$ cat config.mk
export PLATFORM = ihp-sg13g2
export DESIGN_NAME = wavelet_filter_bank
export DESIGN_NICKNAME = d
export VERILOG_FILES = /design/src/rtl/wavelet_filter_bank.sv
export SDC_FILE = /design/constraint.sdc
export NUM_CORES = 2
export LEC_CHECK = 0
export BUFFER_PORTS_ARGS = -buffer_cell sg13g2_buf_4
export CAP_MARGIN = 20
export CORE_MARGIN = 24
export CORE_UTILIZATION = 60
export CTS_BUF_LIST = sg13g2_buf_16
export CTS_CLUSTER_DIAMETER = 100
export CTS_CLUSTER_SIZE = 8
export DETAILED_ROUTE_END_ITERATION = 10
export PLACE_DENSITY = 0.87
export SKIP_LAST_GASP = 1
export SLEW_MARGIN = 30
export SYNTH_ARGS = -nofsm -noshare
export SYNTH_HDL_FRONTEND = slang
export SYNTH_SLANG_ARGS = --single-unit
$ cat constraint.sdc
create_clock -name clk -period 4.9 [get_ports clk]
set_input_delay 0.735 -clock clk [delete_from_list [all_inputs] [get_ports clk]]
set_output_delay 0.735 -clock clk [all_outputs]
set_load 0.05 [all_outputs]
$ cat src/rtl/wavelet_filter_bank.sv
// rtl/wavelet_filter_bank.sv - multi-channel FIR wavelet bank sharing one sample history and one MAC
//
// Optional feature macro: WAVELET_SATURATE_EN
//   defined     -> shifted accumulator is clamped to the signed OUT_BITS range
//   not defined -> shifted accumulator is truncated to its low OUT_BITS bits (wraps)
//
// Ports:
//   clk            system clock
//   rst            synchronous reset, active-high
//   i_value        signed sample, captured on the detected i_data_clk rising edge
//   i_data_clk     asynchronous sample strobe (rising edge = new sample)
//   i_coef_we      coefficient write strobe (IDLE only)
//   i_coef_addr    flat {channel, tap} coefficient address; tap 0 multiplies the newest sample
//   i_coef_data    signed coefficient
//   i_len_we       tap-length write strobe (IDLE only)
//   i_len_ch       channel whose tap length is written
//   i_len_val      tap count, clamped to MAX_TAPS
//   i_select       output channel select
//   o_wavelet_out  registered result[i_select], 0 for an out-of-range select
//   o_valid        one-cycle pulse when all channel results have been updated
//   o_busy         high while the FSM is not IDLE
//   o_overrun      sticky flag: a sample edge arrived while busy
//   o_active       0 in reset, 1 afterwards

module wavelet_filter_bank #(
  parameter int BITS_PER_ELEM = 8,
  parameter int NUM_CHANNELS  = 4,
  parameter int MAX_TAPS      = 32,
  parameter int ACC_BITS      = 24,
  parameter int OUT_SHIFT     = 7,
  parameter int OUT_BITS      = 8,
  localparam int ADDR_W = (NUM_CHANNELS * MAX_TAPS > 1) ? $clog2(NUM_CHANNELS * MAX_TAPS) : 1,
  localparam int CH_W   = (NUM_CHANNELS > 1) ? $clog2(NUM_CHANNELS) : 1,
  localparam int LEN_W  = $clog2(MAX_TAPS) + 1
) (
  input  logic                     clk,
  input  logic                     rst,
  input  logic [BITS_PER_ELEM-1:0] i_value,
  input  logic                     i_data_clk,
  input  logic                     i_coef_we,
  input  logic [ADDR_W-1:0]        i_coef_addr,
  input  logic [BITS_PER_ELEM-1:0] i_coef_data,
  input  logic                     i_len_we,
  input  logic [CH_W-1:0]          i_len_ch,
  input  logic [LEN_W-1:0]         i_len_val,
  input  logic [7:0]               i_select,
  output logic [OUT_BITS-1:0]      o_wavelet_out,
  output logic                     o_valid,
  output logic                     o_busy,
  output logic                     o_overrun,
  output logic                     o_active
);

  localparam int TAP_W  = (MAX_TAPS > 1) ? $clog2(MAX_TAPS) : 1;
  localparam int DEPTH  = NUM_CHANNELS * MAX_TAPS;
  localparam int PROD_W = 2 * BITS_PER_ELEM;

  typedef enum logic [2:0] {
    S_IDLE,
    S_SHIFT,
    S_MAC,
    S_STORE,
    S_DONE
  } state_t;

  state_t state_q, state_d;

  // Strobe synchroniser: bits 0..1 are the 2-FF synchroniser, bit 2 holds the
  // previous synchronised level for rising-edge detection.
  logic [2:0] dclk_sync;
  logic       data_edge;

  logic signed [BITS_PER_ELEM-1:0] hist   [MAX_TAPS];
  logic signed [BITS_PER_ELEM-1:0] coef   [DEPTH];
  logic        [LEN_W-1:0]         len    [NUM_CHANNELS];
  logic        [OUT_BITS-1:0]      result [NUM_CHANNELS];

  logic signed [BITS_PER_ELEM-1:0] sample_q;
  logic signed [ACC_BITS-1:0]      acc_q;
  logic        [CH_W-1:0]          ch_q;
  logic        [TAP_W-1:0]         tap_q;
  logic                            overrun_q;
  logic                            active_q;
  logic        [OUT_BITS-1:0]      out_q;

  logic        [CH_W-1:0]          next_ch;
  logic        [LEN_W-1:0]         cur_len;
  logic        [LEN_W-1:0]         next_len;
  logic                            last_tap;
  logic                            last_ch;
  logic        [ADDR_W-1:0]        coef_idx;
  logic signed [PROD_W-1:0]        prod;
  logic signed [ACC_BITS-1:0]      prod_ext;
  logic signed [ACC_BITS-1:0]      shifted;
  logic        [OUT_BITS-1:0]      fmt_val;
  logic                            coef_wr_ok;
  logic                            len_wr_ok;

  assign data_edge = dclk_sync[1] & ~dclk_sync[2];

  assign next_ch  = ch_q + 1'b1;
  assign cur_len  = len[ch_q];
  assign next_len = len[next_ch];
  assign last_tap = (LEN_W'(tap_q) + LEN_W'(1)) == cur_len;
  assign last_ch  = 32'(ch_q) == NUM_CHANNELS - 1;

  // Coefficient storage is flat: channel c, tap t lives at c*MAX_TAPS + t.
  assign coef_idx = ADDR_W'(32'(ch_q) * MAX_TAPS + 32'(tap_q));
  assign prod     = coef[coef_idx] * hist[tap_q];
  assign prod_ext = {{(ACC_BITS - PROD_W){prod[PROD_W-1]}}, prod};

  assign shifted = acc_q >>> OUT_SHIFT;

`ifdef WAVELET_SATURATE_EN
  localparam logic signed [ACC_BITS-1:0] SAT_MAX = ACC_BITS'((1 << (OUT_BITS - 1)) - 1);
  localparam logic signed [ACC_BITS-1:0] SAT_MIN = ~SAT_MAX;

  always_comb begin
    fmt_val = shifted[OUT_BITS-1:0];
    if (shifted > SAT_MAX) begin
      fmt_val = SAT_MAX[OUT_BITS-1:0];
    end else if (shifted < SAT_MIN) begin
      fmt_val = SAT_MIN[OUT_BITS-1:0];
    end
  end
`else
  assign fmt_val = shifted[OUT_BITS-1:0];
`endif

  // Configuration is only accepted while idle so a running pass always sees
  // a consistent coefficient/length set.
  assign coef_wr_ok = i_coef_we && (state_q == S_IDLE) && (32'(i_coef_addr) < DEPTH);
  assign len_wr_ok  = i_len_we && (state_q == S_IDLE) && (32'(i_len_ch) < NUM_CHANNELS);

  always_ff @(posedge clk) begin
    if (rst) begin
      dclk_sync <= '0;
    end else begin
      dclk_sync <= {dclk_sync[1:0], i_data_clk};
    end
  end

  always_ff @(posedge clk) begin
    if (rst) begin
      state_q <= S_IDLE;
    end else begin
      state_q <= state_d;
    end
  end

  always_comb begin
    state_d = state_q;
    case (state_q)
      S_IDLE: begin
        if (data_edge) begin
          state_d = S_SHIFT;
        end
      end
      S_SHIFT: begin
        // A zero-length channel skips MAC entirely.
        state_d = (len[0] == '0) ? S_STORE : S_MAC;
      end
      S_MAC: begin
        if (last_tap) begin
          state_d = S_STORE;
        end
      end
      S_STORE: begin
        if (last_ch) begin
          state_d = S_DONE;
        end else begin
          state_d = (next_len == '0) ? S_STORE : S_MAC;
        end
      end
      S_DONE: begin
        state_d = S_IDLE;
      end
      default: begin
        state_d = S_IDLE;
      end
    endcase
  end

  always_ff @(posedge clk) begin
    if (rst) begin
      sample_q <= '0;
      acc_q    <= '0;
      ch_q     <= '0;
      tap_q    <= '0;
      for (int i = 0; i < MAX_TAPS; i++) begin
        hist[i] <= '0;
      end
      for (int c = 0; c < NUM_CHANNELS; c++) begin
        result[c] <= '0;
      end
    end else begin
      case (state_q)
        S_IDLE: begin
          acc_q <= '0;
          ch_q  <= '0;
          tap_q <= '0;
          if (data_edge) begin
            sample_q <= i_value;
          end
        end
        S_SHIFT: begin
          hist[0] <= sample_q;
          for (int i = 1; i < MAX_TAPS; i++) begin
            hist[i] <= hist[i-1];
          end
        end
        S_MAC: begin
          acc_q <= acc_q + prod_ext;
          tap_q <= tap_q + 1'b1;
        end
        S_STORE: begin
          result[ch_q] <= fmt_val;
          acc_q        <= '0;
          tap_q        <= '0;
          ch_q         <= last_ch ? '0 : next_ch;
        end
        default: begin
        end
      endcase
    end
  end

  always_ff @(posedge clk) begin
    if (rst) begin
      for (int i = 0; i < DEPTH; i++) begin
        coef[i] <= '0;
      end
      for (int c = 0; c < NUM_CHANNELS; c++) begin
        len[c] <= '0;
      end
    end else begin
      if (coef_wr_ok) begin
        coef[i_coef_addr] <= i_coef_data;
      end
      if (len_wr_ok) begin
        len[i_len_ch] <= (32'(i_len_val) > MAX_TAPS) ? LEN_W'(MAX_TAPS) : i_len_val;
      end
    end
  end

  always_ff @(posedge clk) begin
    if (rst) begin
      overrun_q <= 1'b0;
      active_q  <= 1'b0;
      out_q     <= '0;
    end else begin
      active_q <= 1'b1;
      // Edges seen outside IDLE (including DONE) are dropped and flagged.
      if (data_edge && (state_q != S_IDLE)) begin
        overrun_q <= 1'b1;
      end
      if (32'(i_select) < NUM_CHANNELS) begin
        out_q <= result[i_select[CH_W-1:0]];
      end else begin
        out_q <= '0;
      end
    end
  end

  assign o_wavelet_out = out_q;
  assign o_valid       = (state_q == S_DONE);
  assign o_busy        = (state_q != S_IDLE);
  assign o_overrun     = overrun_q;
  assign o_active      = active_q;

endmodule

Word-level counts from Yosys, hierarchy flattened

Memory sizes are Yosys's and may differ from the RTL's. A register that Yosys moved wholly into a read port is not among the register bits.
Cells that the tools add are included.

Add/sub/neg operators: 5
Multipliers: 1
Magnitude comparators: 2
Equality and inequality tests: 8
Muxes and demuxes: 71
Bitwise gates (word level): 35
Reductions and logical operators: 16

Operator list:

| cell                  | count |
|---|---|
| $mux W8               | 34 |
| $pmux W24 S2          | 1 |
| $or A1 B1 Y1          | 32 |
| $add A24 B16 Y24      | 1 |
| $mux W1               | 20 |
| $mul A8 B8 Y16        | 1 |
| $reduce_or A8 Y1      | 2 |
| $logic_not A6 Y1      | 2 |
| $mux W6               | 2 |
| $pmux W3 S4           | 1 |
| $mux W2               | 5 |
| $mux W5               | 2 |
| $pmux W5 S2           | 1 |
| $mux W3               | 3 |
| $lt A8 B3 Y1 const B  | 1 |
| $add A7 B5 Y7         | 1 |
| $mux W7               | 1 |
| $add A5 B1 Y6 const B | 1 |
| $eq A3 B2 Y1 const B  | 2 |
| $eq A6 B6 Y1          | 1 |
| $gt A6 B6 Y1 const B  | 1 |
| $reduce_or A6 Y1      | 1 |
| $add A5 B1 Y5 const B | 1 |
| $ne A2 B2 Y1 const B  | 2 |
| other kinds (13)      | 19 |

Register bits: 47
Memory bits (writable): 1336
Input port bits: 44
Output and inout port bits: 12
Word-level logic and storage cells: 150
Memories kept: 4

Memories:

| memory | depth | width | rd ports | clocked after Yosys merged registers in | wr ports | line | RTL |
|---|---|---|---|---|---|---|---|
| coef   | 128   | 8     | 1        | 0                                       | 128      | 74   | `logic signed [BITS_PER_ELEM-1:0] coef [DEPTH];` |
| hist   | 32    | 8     | 32       | 1                                       | 32       | 73   | `logic signed [BITS_PER_ELEM-1:0] hist [MAX_TAPS];` |
| result | 4     | 8     | 1        | 1                                       | 4        | 76   | `logic [OUT_BITS-1:0] result [NUM_CHANNELS];` |
| len    | 4     | 6     | 3        | 1                                       | 4        | 75   | `logic [LEN_W-1:0] len [NUM_CHANNELS];` |

Logic depth before layout (Yosys ltp)

Depth in word-level cells: 7
Mapped depth: 32
Depth with buffers taken out: 23

Least setup slack after synthesis

Ideal clock, no wire load.

Kind: register to register
Start: reg tap_q[2]
End: reg acc_q[13]
Arrival: 3.599 ns
Path slack: 1.172 ns
Stages on the path, launching flop included: 29
Path buffers: 5
Clock period less this slack: 3.728 ns
Cell sequence: dfrbpq_1 > buf_16 > buf_16 > buf_16 > mux4_1 > mux4_1 > mux2_1 > a221oi_1 > nand4_1 > buf_4 > nand2_1 > xnor2_1 > xnor2_1 > xnor2_1 > mux2_1 > nor4_2 > xnor2_1 > xnor2_1 > or2_1 > buf_4 > nand2_1 > o21ai_1 > nor3_2 > a221oi_1 > nand3_1 > a21oi_2 > o21ai_1 > xnor2_1 > o21ai_1

Longest elaborated chain between the ends: 5

Ends and longest elaborated chain:

| what                     | line | RTL |
|---|---|---|
| start: declaration       | 81   | `logic [TAP_W-1:0] tap_q;` |
| start signal: assignment | 214  | `tap_q <= tap_q + 1'b1;` |
| $add A7 B5 Y7            | 108  | `assign coef_idx = ADDR_W'(32'(ch_q) * MAX_TAPS + 32'(tap_q));` |
| $mem_v2 Z128 W8          | --   |  |
| $mul A8 B8 Y16           | 109  | `assign prod = coef[coef_idx] * hist[tap_q];` |
| $add A24 B16 Y24         | 213  | `acc_q <= acc_q + prod_ext;` |
| $pmux W24 S2             | 197  | `case (state_q)` |
| end signal: assignment   | 213  |  |
| end: declaration         | 79   | `logic signed [ACC_BITS-1:0] acc_q;` |

No other way between the ends.
A chain may end at the register's enable or synchronous reset.

Worst setup path after layout

Start: reg tap_q[3]
End: reg acc_q[13]

Same word-level chain as after synthesis.

==> impl_results.md <==
- Run status: finished, violations left
- Failing checks: fanout limit
- Metal3 routed WL: 126000 µm
- Endpoint required time on the critical path: 5.17 ns
- Vias in the first global route: about 60000
- Remaining number of nets flagged by the antenna check after routing: 0
- Synth-to-layout area growth: 16.2%
- Post-layout instance area: 0.156 mm²
- Number of gates on the worst path with buffers counted: 29
- Clk root buf: sg13g2_buf_16
- Category of cells accounting for the largest share of critical-path delay: simple AND/OR/NAND/NOR gates
- DRC viols: 0
- Clock tree from TritonCTS: done
- Worst rel slew slack: 0.607
- Most common cell on crit path: sg13g2_o21ai_1
- Total of flip-flops plus latches after synthesis: 1389
- Number of max-fanout violations in the final report: 1
- Port buffer count: 55
- Routed via count: 64500
- Total track usage: 0.142
- Top-area cell type share of the netlist area: 0.507
- Static Leak: 5220 nW
- Type of the tightest min-delay check: flop to flop
- Clock Skews: about 0.014 ns
- Sum of Metal4 wire segment lengths after detailed routing: 34200 µm
- Power after layout: about 27 mW
- Core Area: 0.222 mm²
- Max-cap violation count: 0
- Start point of the worst min-delay path: dclk_sync[0]
- Final Setup Violations: 0
- Top achievable clock speed: around 200 MHz
- Number of clock sinks seen by CTS: 1389
- Actual slew at the worst max-slew pin: a little under 1 ns
- Width of the die: 521 µm
- Min Clock Period, post-route: 4.88 ns
- Final Non-Filler Cells: 9550
- Sequential element share of the synthesized area: 0.507
- Crit Path Max Fanout: 8
- Arrival time of data at the critical path endpoint: 5.15 ns
- Endpoint of the worst hold path: dclk_sync[1]
- Nature of the critical path endpoint: flop
- Most frequent standard cell in the layout excluding fill and tap cells: sg13g2_nand2_1
- Vert. Die Dim: 521 µm
- Area post-placement: 0.144 mm²
- Placer congestion estimate: 0.547
- CP bufs+invs: 6
- Critical-path cell with the highest stage delay: sg13g2_mux4_1
- Worst-Skew Late Latency: 0.43 ns
- Highest-count cells in the layout ignoring fill and taps: 1914 x sg13g2_nand2_1, 1389 x sg13g2_tiehi, 1387 x sg13g2_dfrbpq_1, 1024 x sg13g2_o21ai_1, 919 x sg13g2_buf_1
- CTS clk-pin slew, worst paths: 0.02 ns
- Total power divided by cell area: 175 mW/mm²
- Wirelength per Cell: ~33 µm
- Post-route clock period utilization: 0.995
- Mean instance size in the synthesized netlist: 17.4 µm²
- Kind of critical path: flop to flop
- Die Outline Area: 0.271 mm²
- Placement Rows: roughly 120
- Distinct cell type count of the synthesized netlist: between 40 and 50
- Top cell type by total area after synthesis: sg13g2_dfrbpq_1
- Maximum buffer depth of the clock tree: 4
- Layout fillers: 8807
- Worst Reg-to-Reg Cells: 29
- Starting DRT DRC Count: 6259
- Initial DRT Pass Iterations: 5
- Initial antenna violation count: 0
- HPWL Detailed: around 220000 µm
- Vias per std cell: 6.75
- Count of hold buffers inserted by post-cts repair: 0
- Startpoint of the most critical register-to-register path: tap_q[3]
- Netlist area before placement: 0.134 mm²
- Count of cells along the worst hold path: 1
- Synth Warn #: 1
- Overflow after GRT: 0
- Seq. cell area: 0.0680 mm²
- Wire length the detailed router placed on Metal2: between 150000 and 200000 µm
- Top post-synthesis cells by area: sg13g2_dfrbpq_1 51%, sg13g2_nand2_1 10%, sg13g2_mux4_1 8.5%, sg13g2_o21ai_1 6.9%, sg13g2_mux2_1 3.9%
- H-tree levels: 5
- Total Routed Length: 314000 µm
- Maximum number of pins on one net before global-route repair: 17
- Final net count: 9577
- Antenna Cells: 0
- RSZ-0062 raised after global routing: yes
- Final slew viol count: 0
- Setup slack, reg-to-reg: ~0.023 ns
- Final hold violations: 0
- Cell total after placement: 9239
- Number of ports placed on the die boundary: 56
- Fraction of layout cells with a size suffix above 1: 0.0475
- Clock buffer count from CTS: between 200 and 250
- Post-Syn Instances: 7711
- Starting density of the core: 0.606
- Tapcell count: 0
- Most used flip-flop cell after synthesis: sg13g2_dfrbpq_1
- Final Hold Slack: 0.267 ns
- Footprint of the multi-input gates: 0.0563 mm²
- Critical path's largest stage delay: 0.27 ns
- Wire length of the first global-routing pass: 461000 µm
- Post-route core utilization: 0.704
- Reg2Reg Capture Point: acc_q[13]
- Startpoint type of the worst setup path: flop
- Maximum resistive drop on vdd: 8.98 mV
stage by stage:
step | TNS [ns] | setup WS [ns]
after floorplan | 0 | 1.17
after global placement | -0.241 | -0.124
after detailed placement | -0.542 | -0.234
after CTS | 0 | 0.00542
after global routing | -0.403 | -0.158
final | 0 | 0.0226
flip-flops by register name, indices dropped and copies added, names as in the netlist, named ones only:
| signal | flops |
|---|---|
| acc_q | 15 |
| ch_q | 2 |
| coef | 1024 |
| dclk_sync | 3 |
| hist | 256 |
| len | 24 |
| o_active | 1 |
| o_overrun | 1 |
| o_wavelet_out | 8 |
| result | 32 |
| sample_q | 8 |
| state_q | 3 |
| tap_q | 5 |
how the worst max path moves through the flow:
stage	slack, ns	start	endpoint
floorplan	1.17	tap_q[2]	acc_q[13]
global placement	-0.12	tap_q[0]	acc_q[13]
detailed placement	-0.23	tap_q[0]	acc_q[13]
CTS	0.005	tap_q[0]	acc_q[13]
global route	-0.16	tap_q[0]	acc_q[13]
finish	0.02	tap_q[3]	acc_q[13]
kinds of logic after synthesis:
kind of cell | count (synthesis) | share of synthesized area
AOI/OAI and AO/OA | 1572 | 0.114
xor gates and xnor gates | 146 | 0.0158
other | 1 | 0.0000541
and+or+nand+nor | 2834 | 0.165
muxes | 587 | 0.124
DFF | 1389 | 0.507
buffers and inverters | 1182 | 0.0746
cells in the mapped netlist (all sizes together), types with 32 or more instances:
cell type and instances:
a22oi 339, mux4 301, a221oi 52, a21o 34, o21ai 1024, nor3 51, nor2b 244, and2 44
nand4 32, mux2 286, xor2 34, buf 876, xnor2 112, nor2 277, a21oi 123, nand2 1919
dfrbpq 1389, nand2b 95, nand3 74, inv 306
worst register-to-register path, delay by kind of cell, from the launching register on:
kind            cells  stage delay, ns
simple gates        8            1.03
compound gates      7            0.94
buf+inv             6            0.94
mux                 4            0.83
xor+xnor            4            0.74
flops               1            0.23
report_power, final:
part           internal (mW)  switching (mW)
logic                  0.413           0.684
clock network           7.12            3.60
registers               15.4          0.0163
total                   22.9            4.30
routing by layer:
| metal | vias to the layer above | part of all wire | global-route usage |
|---|---|---|---|
| Metal5 | - | 0.0022 | 0.0000991 |
| Metal4 | 117 | 0.11 | 0.0172 |
| Metal3 | 4376 | 0.40 | 0.205 |
| Metal2 | 30300 | 0.49 | 0.361 |
| Metal1 | 29700 | - | - |
final cells by class:
| class | instances | share of cell area |
|---|---|---|
| clock inverters | 3 | 0.000140 |
| inverters | 306 | 0.0108 |
| clock buffers | 240 | 0.0698 |
| repair buffers | 1084 | 0.0577 |
| flip-flops and latches | 1389 | 0.436 |
| tie cells | 1389 | 0.0646 |
| multi-input cells | 5139 | 0.361 |
timing repair:
action,in CTS,in global routing
pin swaps,10,53
resized for setup,18,44
setup endpoints to repair,5,5
setup buffers,11,58
(Power assumes the default switching activity.)
